## config.mk

```make
export PLATFORM = asap7
export DESIGN_NAME = pipe_src_flat
export DESIGN_NICKNAME = d
export VERILOG_FILES = /design/src/rtl/pipe_src_if.sv /design/src/rtl/pipe_src.sv /design/src/flat_wrapper.sv
export SDC_FILE = /design/constraint.sdc
export NUM_CORES = 1
export LEC_CHECK = 0
export BUFFER_PORTS_ARGS = -buffer_cell BUFx3_ASAP7_75t_R
export CORE_MARGIN = 1.5
export CORE_UTILIZATION = 38
export CORNER = BC
export DETAILED_ROUTE_END_ITERATION = 7
export SKIP_LAST_GASP = 1
export SLEW_MARGIN = 30
export SYNTH_ARGS = -nofsm -noshare
export SYNTH_HDL_FRONTEND = slang
export SYNTH_SLANG_ARGS = --single-unit
```

## constraint.sdc

```tcl
# times in ps, capacitances in fF
create_clock -name clk -period 420 [get_ports clk]
set_clock_uncertainty 5 [all_clocks]
set_input_delay 21 -clock clk [delete_from_list [all_inputs] [get_ports clk]]
set_output_delay 21 -clock clk [all_outputs]
set_load 3 [all_outputs]
```

## src/rtl/pipe_src_if.sv

```systemverilog
// Upstream valid/ready bus feeding pipe_src: one sample pair plus its correction factor per beat.
interface pipe_src_if;
  logic        s_valid;
  logic        s_ready;
  logic [15:0] s_data0;
  logic [15:0] s_data1;
  logic [1:0]  s_cf;

  modport master (output s_valid, output s_data0, output s_data1, output s_cf, input s_ready);
  modport slave  (input s_valid, input s_data0, input s_data1, input s_cf, output s_ready);
endinterface

```

## src/rtl/pipe_src.sv

```systemverilog
// FIFO feeder for the two-lane correction pipe; issues one entry per cycle with a 2-cycle-delayed valid strobe.
// Define PIPE_SRC_STATS_EN to build the saturating issued-entry counter on o_sent_cnt.
module pipe_src #(
  parameter int DEPTH = 4
) (
  input  logic                     clk,
  input  logic                     rst_n,
  pipe_src_if.slave                s_if,
  input  logic                     i_hold,
  output logic                     o_en,
  output logic [1:0]               o_cf,
  output logic [15:0]              o_data0,
  output logic [15:0]              o_data1,
  output logic                     o_pipe_valid,
  output logic [$clog2(DEPTH):0]   o_count,
  output logic [15:0]              o_sent_cnt
);
  localparam int AW = $clog2(DEPTH);
  localparam int CW = AW + 1;

  logic [33:0]   r_mem [DEPTH];
  logic [AW-1:0] r_wr_ptr;
  logic [AW-1:0] r_rd_ptr;
  logic [CW-1:0] r_count;
  logic          r_en;
  logic [1:0]    r_cf;
  logic [15:0]   r_data0;
  logic [15:0]   r_data1;
  logic [1:0]    r_pv;

  logic          w_push;
  logic          w_pop;
  logic          w_ready;
  logic [33:0]   w_rd_entry;

  // Full/empty come from the count so pointer equality never has to be disambiguated.
  assign w_ready    = (r_count != CW'(DEPTH));
  assign w_push     = s_if.s_valid && w_ready;
  assign w_pop      = (r_count != '0) && !i_hold;
  assign w_rd_entry = r_mem[r_rd_ptr];

  always_ff @(posedge clk) begin
    if (w_push) begin
      r_mem[r_wr_ptr] <= {s_if.s_cf, s_if.s_data1, s_if.s_data0};
    end
  end

  always_ff @(posedge clk or negedge rst_n) begin
    if (!rst_n) begin
      r_wr_ptr <= '0;
      r_rd_ptr <= '0;
      r_count  <= '0;
    end else begin
      if (w_push) begin
        r_wr_ptr <= r_wr_ptr + AW'(1);
      end
      if (w_pop) begin
        r_rd_ptr <= r_rd_ptr + AW'(1);
      end
      case ({w_push, w_pop})
        2'b10:   r_count <= r_count + CW'(1);
        2'b01:   r_count <= r_count - CW'(1);
        default: r_count <= r_count;
      endcase
    end
  end

  // Output register holds the last issued entry while o_en is low.
  always_ff @(posedge clk or negedge rst_n) begin
    if (!rst_n) begin
      r_en    <= 1'b0;
      r_cf    <= '0;
      r_data0 <= '0;
      r_data1 <= '0;
      r_pv    <= '0;
    end else begin
      r_en <= w_pop;
      r_pv <= {r_pv[0], r_en};
      if (w_pop) begin
        r_cf    <= w_rd_entry[33:32];
        r_data1 <= w_rd_entry[31:16];
        r_data0 <= w_rd_entry[15:0];
      end
    end
  end

`ifdef PIPE_SRC_STATS_EN
  logic [15:0] r_sent_cnt;

  always_ff @(posedge clk or negedge rst_n) begin
    if (!rst_n) begin
      r_sent_cnt <= '0;
    end else if (w_pop && (r_sent_cnt != 16'hFFFF)) begin
      r_sent_cnt <= r_sent_cnt + 16'd1;
    end
  end

  assign o_sent_cnt = r_sent_cnt;
`else
  assign o_sent_cnt = 16'h0000;
`endif

  assign s_if.s_ready = w_ready;
  assign o_en         = r_en;
  assign o_cf         = r_cf;
  assign o_data0      = r_data0;
  assign o_data1      = r_data1;
  assign o_pipe_valid = r_pv[1];
  assign o_count      = r_count;
endmodule

```

## src/flat_wrapper.sv

```systemverilog
// flat-port wrapper written by rule: the top's interface ports become plain ports
module pipe_src_flat 
#(
  parameter int DEPTH = 4
)
  (clk, rst_n, i_hold, o_en, o_cf, o_data0, o_data1, o_pipe_valid, o_count, o_sent_cnt, s_if_s_valid, s_if_s_data0, s_if_s_data1, s_if_s_cf, s_if_s_ready);
  pipe_src_if s_if_i ();
  input  logic clk;
  input  logic rst_n;
  input  logic i_hold;
  output logic o_en;
  output logic [1:0] o_cf;
  output logic [15:0] o_data0;
  output logic [15:0] o_data1;
  output logic o_pipe_valid;
  output logic [$clog2(DEPTH):0] o_count;
  output logic [15:0] o_sent_cnt;
  input wire logic [$bits(s_if_i.s_valid)-1:0] s_if_s_valid;
  input wire logic [$bits(s_if_i.s_data0)-1:0] s_if_s_data0;
  input wire logic [$bits(s_if_i.s_data1)-1:0] s_if_s_data1;
  input wire logic [$bits(s_if_i.s_cf)-1:0] s_if_s_cf;
  output wire logic [$bits(s_if_i.s_ready)-1:0] s_if_s_ready;
  assign s_if_i.s_valid = s_if_s_valid;
  assign s_if_i.s_data0 = s_if_s_data0;
  assign s_if_i.s_data1 = s_if_s_data1;
  assign s_if_i.s_cf = s_if_s_cf;
  assign s_if_s_ready = s_if_i.s_ready;
  pipe_src #(.DEPTH(DEPTH)) u_core (.clk(clk), .rst_n(rst_n), .s_if(s_if_i), .i_hold(i_hold), .o_en(o_en), .o_cf(o_cf), .o_data0(o_data0), .o_data1(o_data1), .o_pipe_valid(o_pipe_valid), .o_count(o_count), .o_sent_cnt(o_sent_cnt));
endmodule
```

Yosys cells after proc, flatten, opt, wreduce, memory -nomap -nowiden
Memory sizes are Yosys's and may differ from the RTL's. A register that Yosys moved wholly into a read port is not among the register bits.
Cells that the tools add are included.
- register bits: 10
- RAM bits: 136
- output and inout port bits: 56
- word-level logic and storage cells: 22
- memories kept: 1
- add/sub/neg operators: 4
- eq/ne operators: 3
- muxes and demuxes: 3
- reduce and logical (&&, ||, !) cells: 6
- memory list (memory ; words ; width ; read ports ; clocked after memory_dff ; wr ports ; line ; source):
    u_core.r_mem ; 4 ; 34 ; 1 ; 1 ; 1 ; pipe_src.sv:21 ; logic [33:0] r_mem [DEPTH];
- operators with widths (operator ; number):
    3-bit case mux with 2 select lines ; 1
    2-bit by 1-bit adder with 2-bit output (second input constant) ; 2
    3-bit by 1-bit adder with 3-bit output (second input constant) ; 1
    3-bit != test (second input constant) ; 1
    3-bit nonzero test ; 1
    3-bit by 1-bit subtractor with 3-bit output (second input constant) ; 1
    2-bit by 1-bit equality test with 1-bit output (second input constant) ; 1
    2-bit equality test (second input constant) ; 1
    1-bit logical AND ; 2
    1-bit zero test ; 2
    1-bit two-way mux ; 2
    2-bit nonzero test ; 1

Longest topological paths before layout
- depth in word-level cells: 4
- gate-level depth with buffers: 7
- depth with buffers taken out: 5

Least setup slack after synthesis
No wires, ideal clock.
- kind: reg2reg
- start point: register u_core.r_count[1], in the netlist u_core.o_count[1]
- end point: memory u_core.r_mem[2][10]
- arrival time: 159.2 ps
- required time: 400.0 ps
- path slack: 240.8 ps
- stages on the path, launching flop included: 7
- period minus slack after synthesis: 179.2 ps
- cells stage by stage: DFFASRHQNx1 > NAND2x2 > OA211x2 > BUFx6f > NAND2x2 > BUFx6f > AO21x2
- longest elaborated chain between the ends: 4
- RTL lines (element ; line ; source):
    start: declaration ; pipe_src.sv:24 ; logic [CW-1:0] r_count;
    start signal: assignment ; pipe_src.sv:61 ; 2'b10: r_count <= r_count + CW'(1);
    start signal: assignment ; pipe_src.sv:62 ; 2'b01: r_count <= r_count - CW'(1);
    start signal: assignment ; pipe_src.sv:63 ; default: r_count <= r_count;
    3-bit != test ; pipe_src.sv:37 ; assign w_ready = (r_count != CW'(DEPTH));
    1-bit logical AND ; pipe_src.sv:38 ; assign w_push = s_if.s_valid && w_ready;
    1-bit two-way mux ; pipe_src.sv:43 ; if (w_push) begin
    1-bit two-way mux (implied by the code) ; pipe_src.sv:44 ; r_mem[r_wr_ptr] <= {s_if.s_cf, s_if.s_data1, s_if.s_data0};
    end: declaration ; pipe_src.sv:21 ;
No other way between the ends.

Worst setup path in the final report
- start point: register u_core.r_count[0], in the netlist u_core.o_count[0]
- end point: memory u_core.r_mem[2][19]
Same word-level chain as after synthesis.

==> impl_metrics.tcl <==
set metrics [dict create \
    multiInputGateArea_um2 48.5 \
    r2r_start "u_core.o_count[0]" \
    rsz0062_at_grt "false" \
    gp_congestion 0.525 \
    netlist.area_leader.share 0.332 \
    drtIter0Drc 119 \
    hold_class "in -> async" \
    synth_comb_area_leader "compound AO/OA/AOI/OAI gates" \
    cts_max_level 4 \
    overflow 0 \
    diodes 0 \
    grt_usage 0.0673 \
    cp_max_fo 35 \
    grt_pass1_wl_um 3770 \
    synthAdderAreaFrac 0 \
    die_x_um 20.7 \
    slowest_stage "NAND2x2" \
    dpl.hpwl_um 1420 \
    leakagePower_uw 0.0796 \
    slew_headroom 0.214 \
    drive_gt1_frac 0.386 \
    synth_cells 919 \
    syn_avg_cell_area_um2 0.130 \
    ctsRootBufferMaster "BUFx4" \
    ant_nets 0 \
    synth.area.top_cells "DFFHQNx1 (33%), DFFASRHQNx1 (14%), OA211x2 (7.2%)" \
    dr.pass1.iters 3 \
    vias 8304 \
    startpoint_type "register" \
    crit_start "u_core.o_count[0]" \
    grt_max_degree 95 \
    fp.dieArea_um2 430 \
    numCtsBuffers 17 \
    synth_seq_cells 180 \
    tns_ps 0 \
    synth_area_um2 119 \
    critPathRequiredTime_ps 469 \
    clkTransAtPathRegs_ps 16 \
    synth_xor_xnor_area_share 0.00671 \
    clock_latency_ps 66 \
    synth-simple-area-share 0.185 \
    seq_area_frac_synth 0.472 \
    vias_per_cell 6.45 \
    synth_compound_area_frac 0.214 \
    worstPathCellList "NAND2x2 -> OA211x2 -> NAND2x2 -> AO21x2" \
    die_y_um 20.7 \
    final_net_count 1183 \
    fmax_mhz 3330 \
    syn_to_final_growth_pct 19.4 \
    synth-async-reset-ratio 0.244 \
    coreArea_um2 311 \
    seqCellArea_um2 56.3 \
    synth_ff_type "DFFHQNx1" \
    num_rows 65 \
    irDropWorstVdd_v 0.00715 \
    cts_tree "built" \
    cpPeakStageDelay_ps 83 \
    fin_crit_ps 300 \
    hold_ws_ps 0.858 \
    worstPathArrival_ps 349 \
    crit_top_cell "NAND2x2" \
    wl_per_cell_um 1.86 \
    hold_viol_final 0 \
    setup_viol 0 \
    port_buffers 77 \
    start_util 0.384 \
    wirelength_um 2390 \
    worstMarginPinSlew_ps 252 \
    crit_family "simple AND/OR/NAND/NOR gates" \
    cts.repair.resized 0 \
    ys_types 23 \
    fin_crit_sh 0.714 \
    route.detailed.drc 0 \
    io_pins 94 \
    max_cap_violations 0 \
    grt_pass1_vias 7591 \
    path_class "reg -> reg" \
    yosysWarnings 1 \
    report.final.slew_viol_count 0 \
    status "finished, final reports clean" \
    crit_buf_inv 0 \
    fillCellCount 1664 \
    powerDensity_nw_per_um2 26200 \
    cts_sinks 180 \
    synth_top_cell_by_area "DFFHQNx1" \
    clock_path_buffers 2 \
    end_kind "register" \
]
## stage by stage
stage	setup slack [ps]	utilization	instance area, um2	power [uW]	cells
after floorplan	241	-	122	2910	977
after global placement	150	0.403	125	3070	1108
after detailed placement	146	0.403	125	3080	1108
after CTS	137	0.458	142	3740	1284
after global routing	119	0.459	143	3870	1288
final	120	0.459	143	3740	1288
## state kept, by name, summed over array words and instances (netlist names), 2 cells and up
name	count
u_core.r_rd_ptr	2
u_core.r_wr_ptr	2
u_core.o_cf	2
u_core.r_mem	136
u_core.o_count	3
u_core.o_data1	16
u_core.r_pv	2
u_core.o_data0	16
## kinds of logic (layout without fill, tap and decap cells)
group                  count (synthesis)  count (layout)
AND/OR/NAND/NOR                      251             251
flip-flops                           180             180
XOR/XNOR                               5               5
buffers and inverters                230             411
AO/OA/AOI/OAI                        251             251
other                                  2              60
## synth_stat cells (5+ instances only)
cell         number
INVx1           145
DFFHQNx1        136
AO21x1           79
OA211x2          74
NAND2x1          70
NOR2x1           70
AND3x1           68
AO21x2           60
DFFASRHQNx1      44
BUFx2            41
OA21x2           36
OR3x1            36
BUFx6f           19
BUFx3            17
BUFx4f            7
XNOR2x2           5
## where the power goes
part	switching, uW	internal (uW)
Combinational	801	943
Clock	275	291
Sequential	201	1230
Total	1280	2460
## cell usage in the layout (no fill, tap or decap), types with 2 or more instances in the layout
| cell type | Yosys | layout |
|---|---|---|
| TIEHIx1 | 1 | 44 |
| NAND2x2 | 3 | 3 |
| NOR2x1 | 70 | 70 |
| OAI21x1 | 2 | 2 |
| DFFASRHQNx1 | 44 | 44 |
| OR3x1 | 36 | 36 |
| TIELOx1 | 1 | 16 |
| INVx4 | 1 | 3 |
| BUFx3 | 17 | 82 |
| XNOR2x2 | 5 | 5 |
| INVx1 | 145 | 145 |
| NAND2x1 | 70 | 70 |
| BUFx6f | 19 | 3 |
| AND2x2 | 3 | 3 |
| CKINVDCx5p33 | 0 | 4 |
| BUFx2 | 41 | 148 |
| DFFHQNx1 | 136 | 136 |
| CKINVDCx6p67 | 0 | 2 |
| OA211x2 | 74 | 74 |
| BUFx12 | 0 | 2 |
| AND3x1 | 68 | 68 |
| AO21x1 | 79 | 79 |
| OA21x2 | 36 | 36 |
| INVx5 | 0 | 2 |
| BUFx10 | 0 | 16 |
| AO21x2 | 60 | 60 |
## cell type report
type / instances / share of cell area
Tie cell: 60 / 0.0184
Clock buffer: 20 / 0.0281
Tap cell: 130 / 0.0266
Multi-Input combinational cell: 507 / 0.340
Inverter: 146 / 0.0451
Clock inverter: 12 / 0.0179
Sequential cell: 180 / 0.395
Timing Repair Buffer: 233 / 0.129
## tightest hold or removal path, stage by stage
cell   delay (ps)
BUFx2          10
BUFx3          11
BUFx2          58
## path summary, 6_finish.rpt
kind                                        to  slack [ps]  cells past startpoint
max in group asynchronous    u_core.o_data1[4]         368                      3
max                        u_core.r_mem[2][19]         120                      4
min                          u_core.o_count[0]         0.9                      3
min in group clk            u_core.r_mem[0][7]           4                      5
min reg2reg                     u_core.r_pv[0]          26                      1
max reg2reg                u_core.r_mem[2][19]         120                      4
## metal layers
metal	track usage	routed length [um]	part of all wire	vias up
M1	-	-	-	3359
M2	0.162	1040	0.43	4539
M3	0.132	1130	0.47	337
M4	0.0165	158	0.066	69
M5	0.0184	66	0.028	0
M6	0	0	0	0
M7	0	0	0	-
## what timing repair did
item                                   CTS  global route
hold buffers                           144             4
setup buffers                            0             0
endpoints found under the hold margin  185             4
Note: power is estimated with default switching activity, not from simulation.
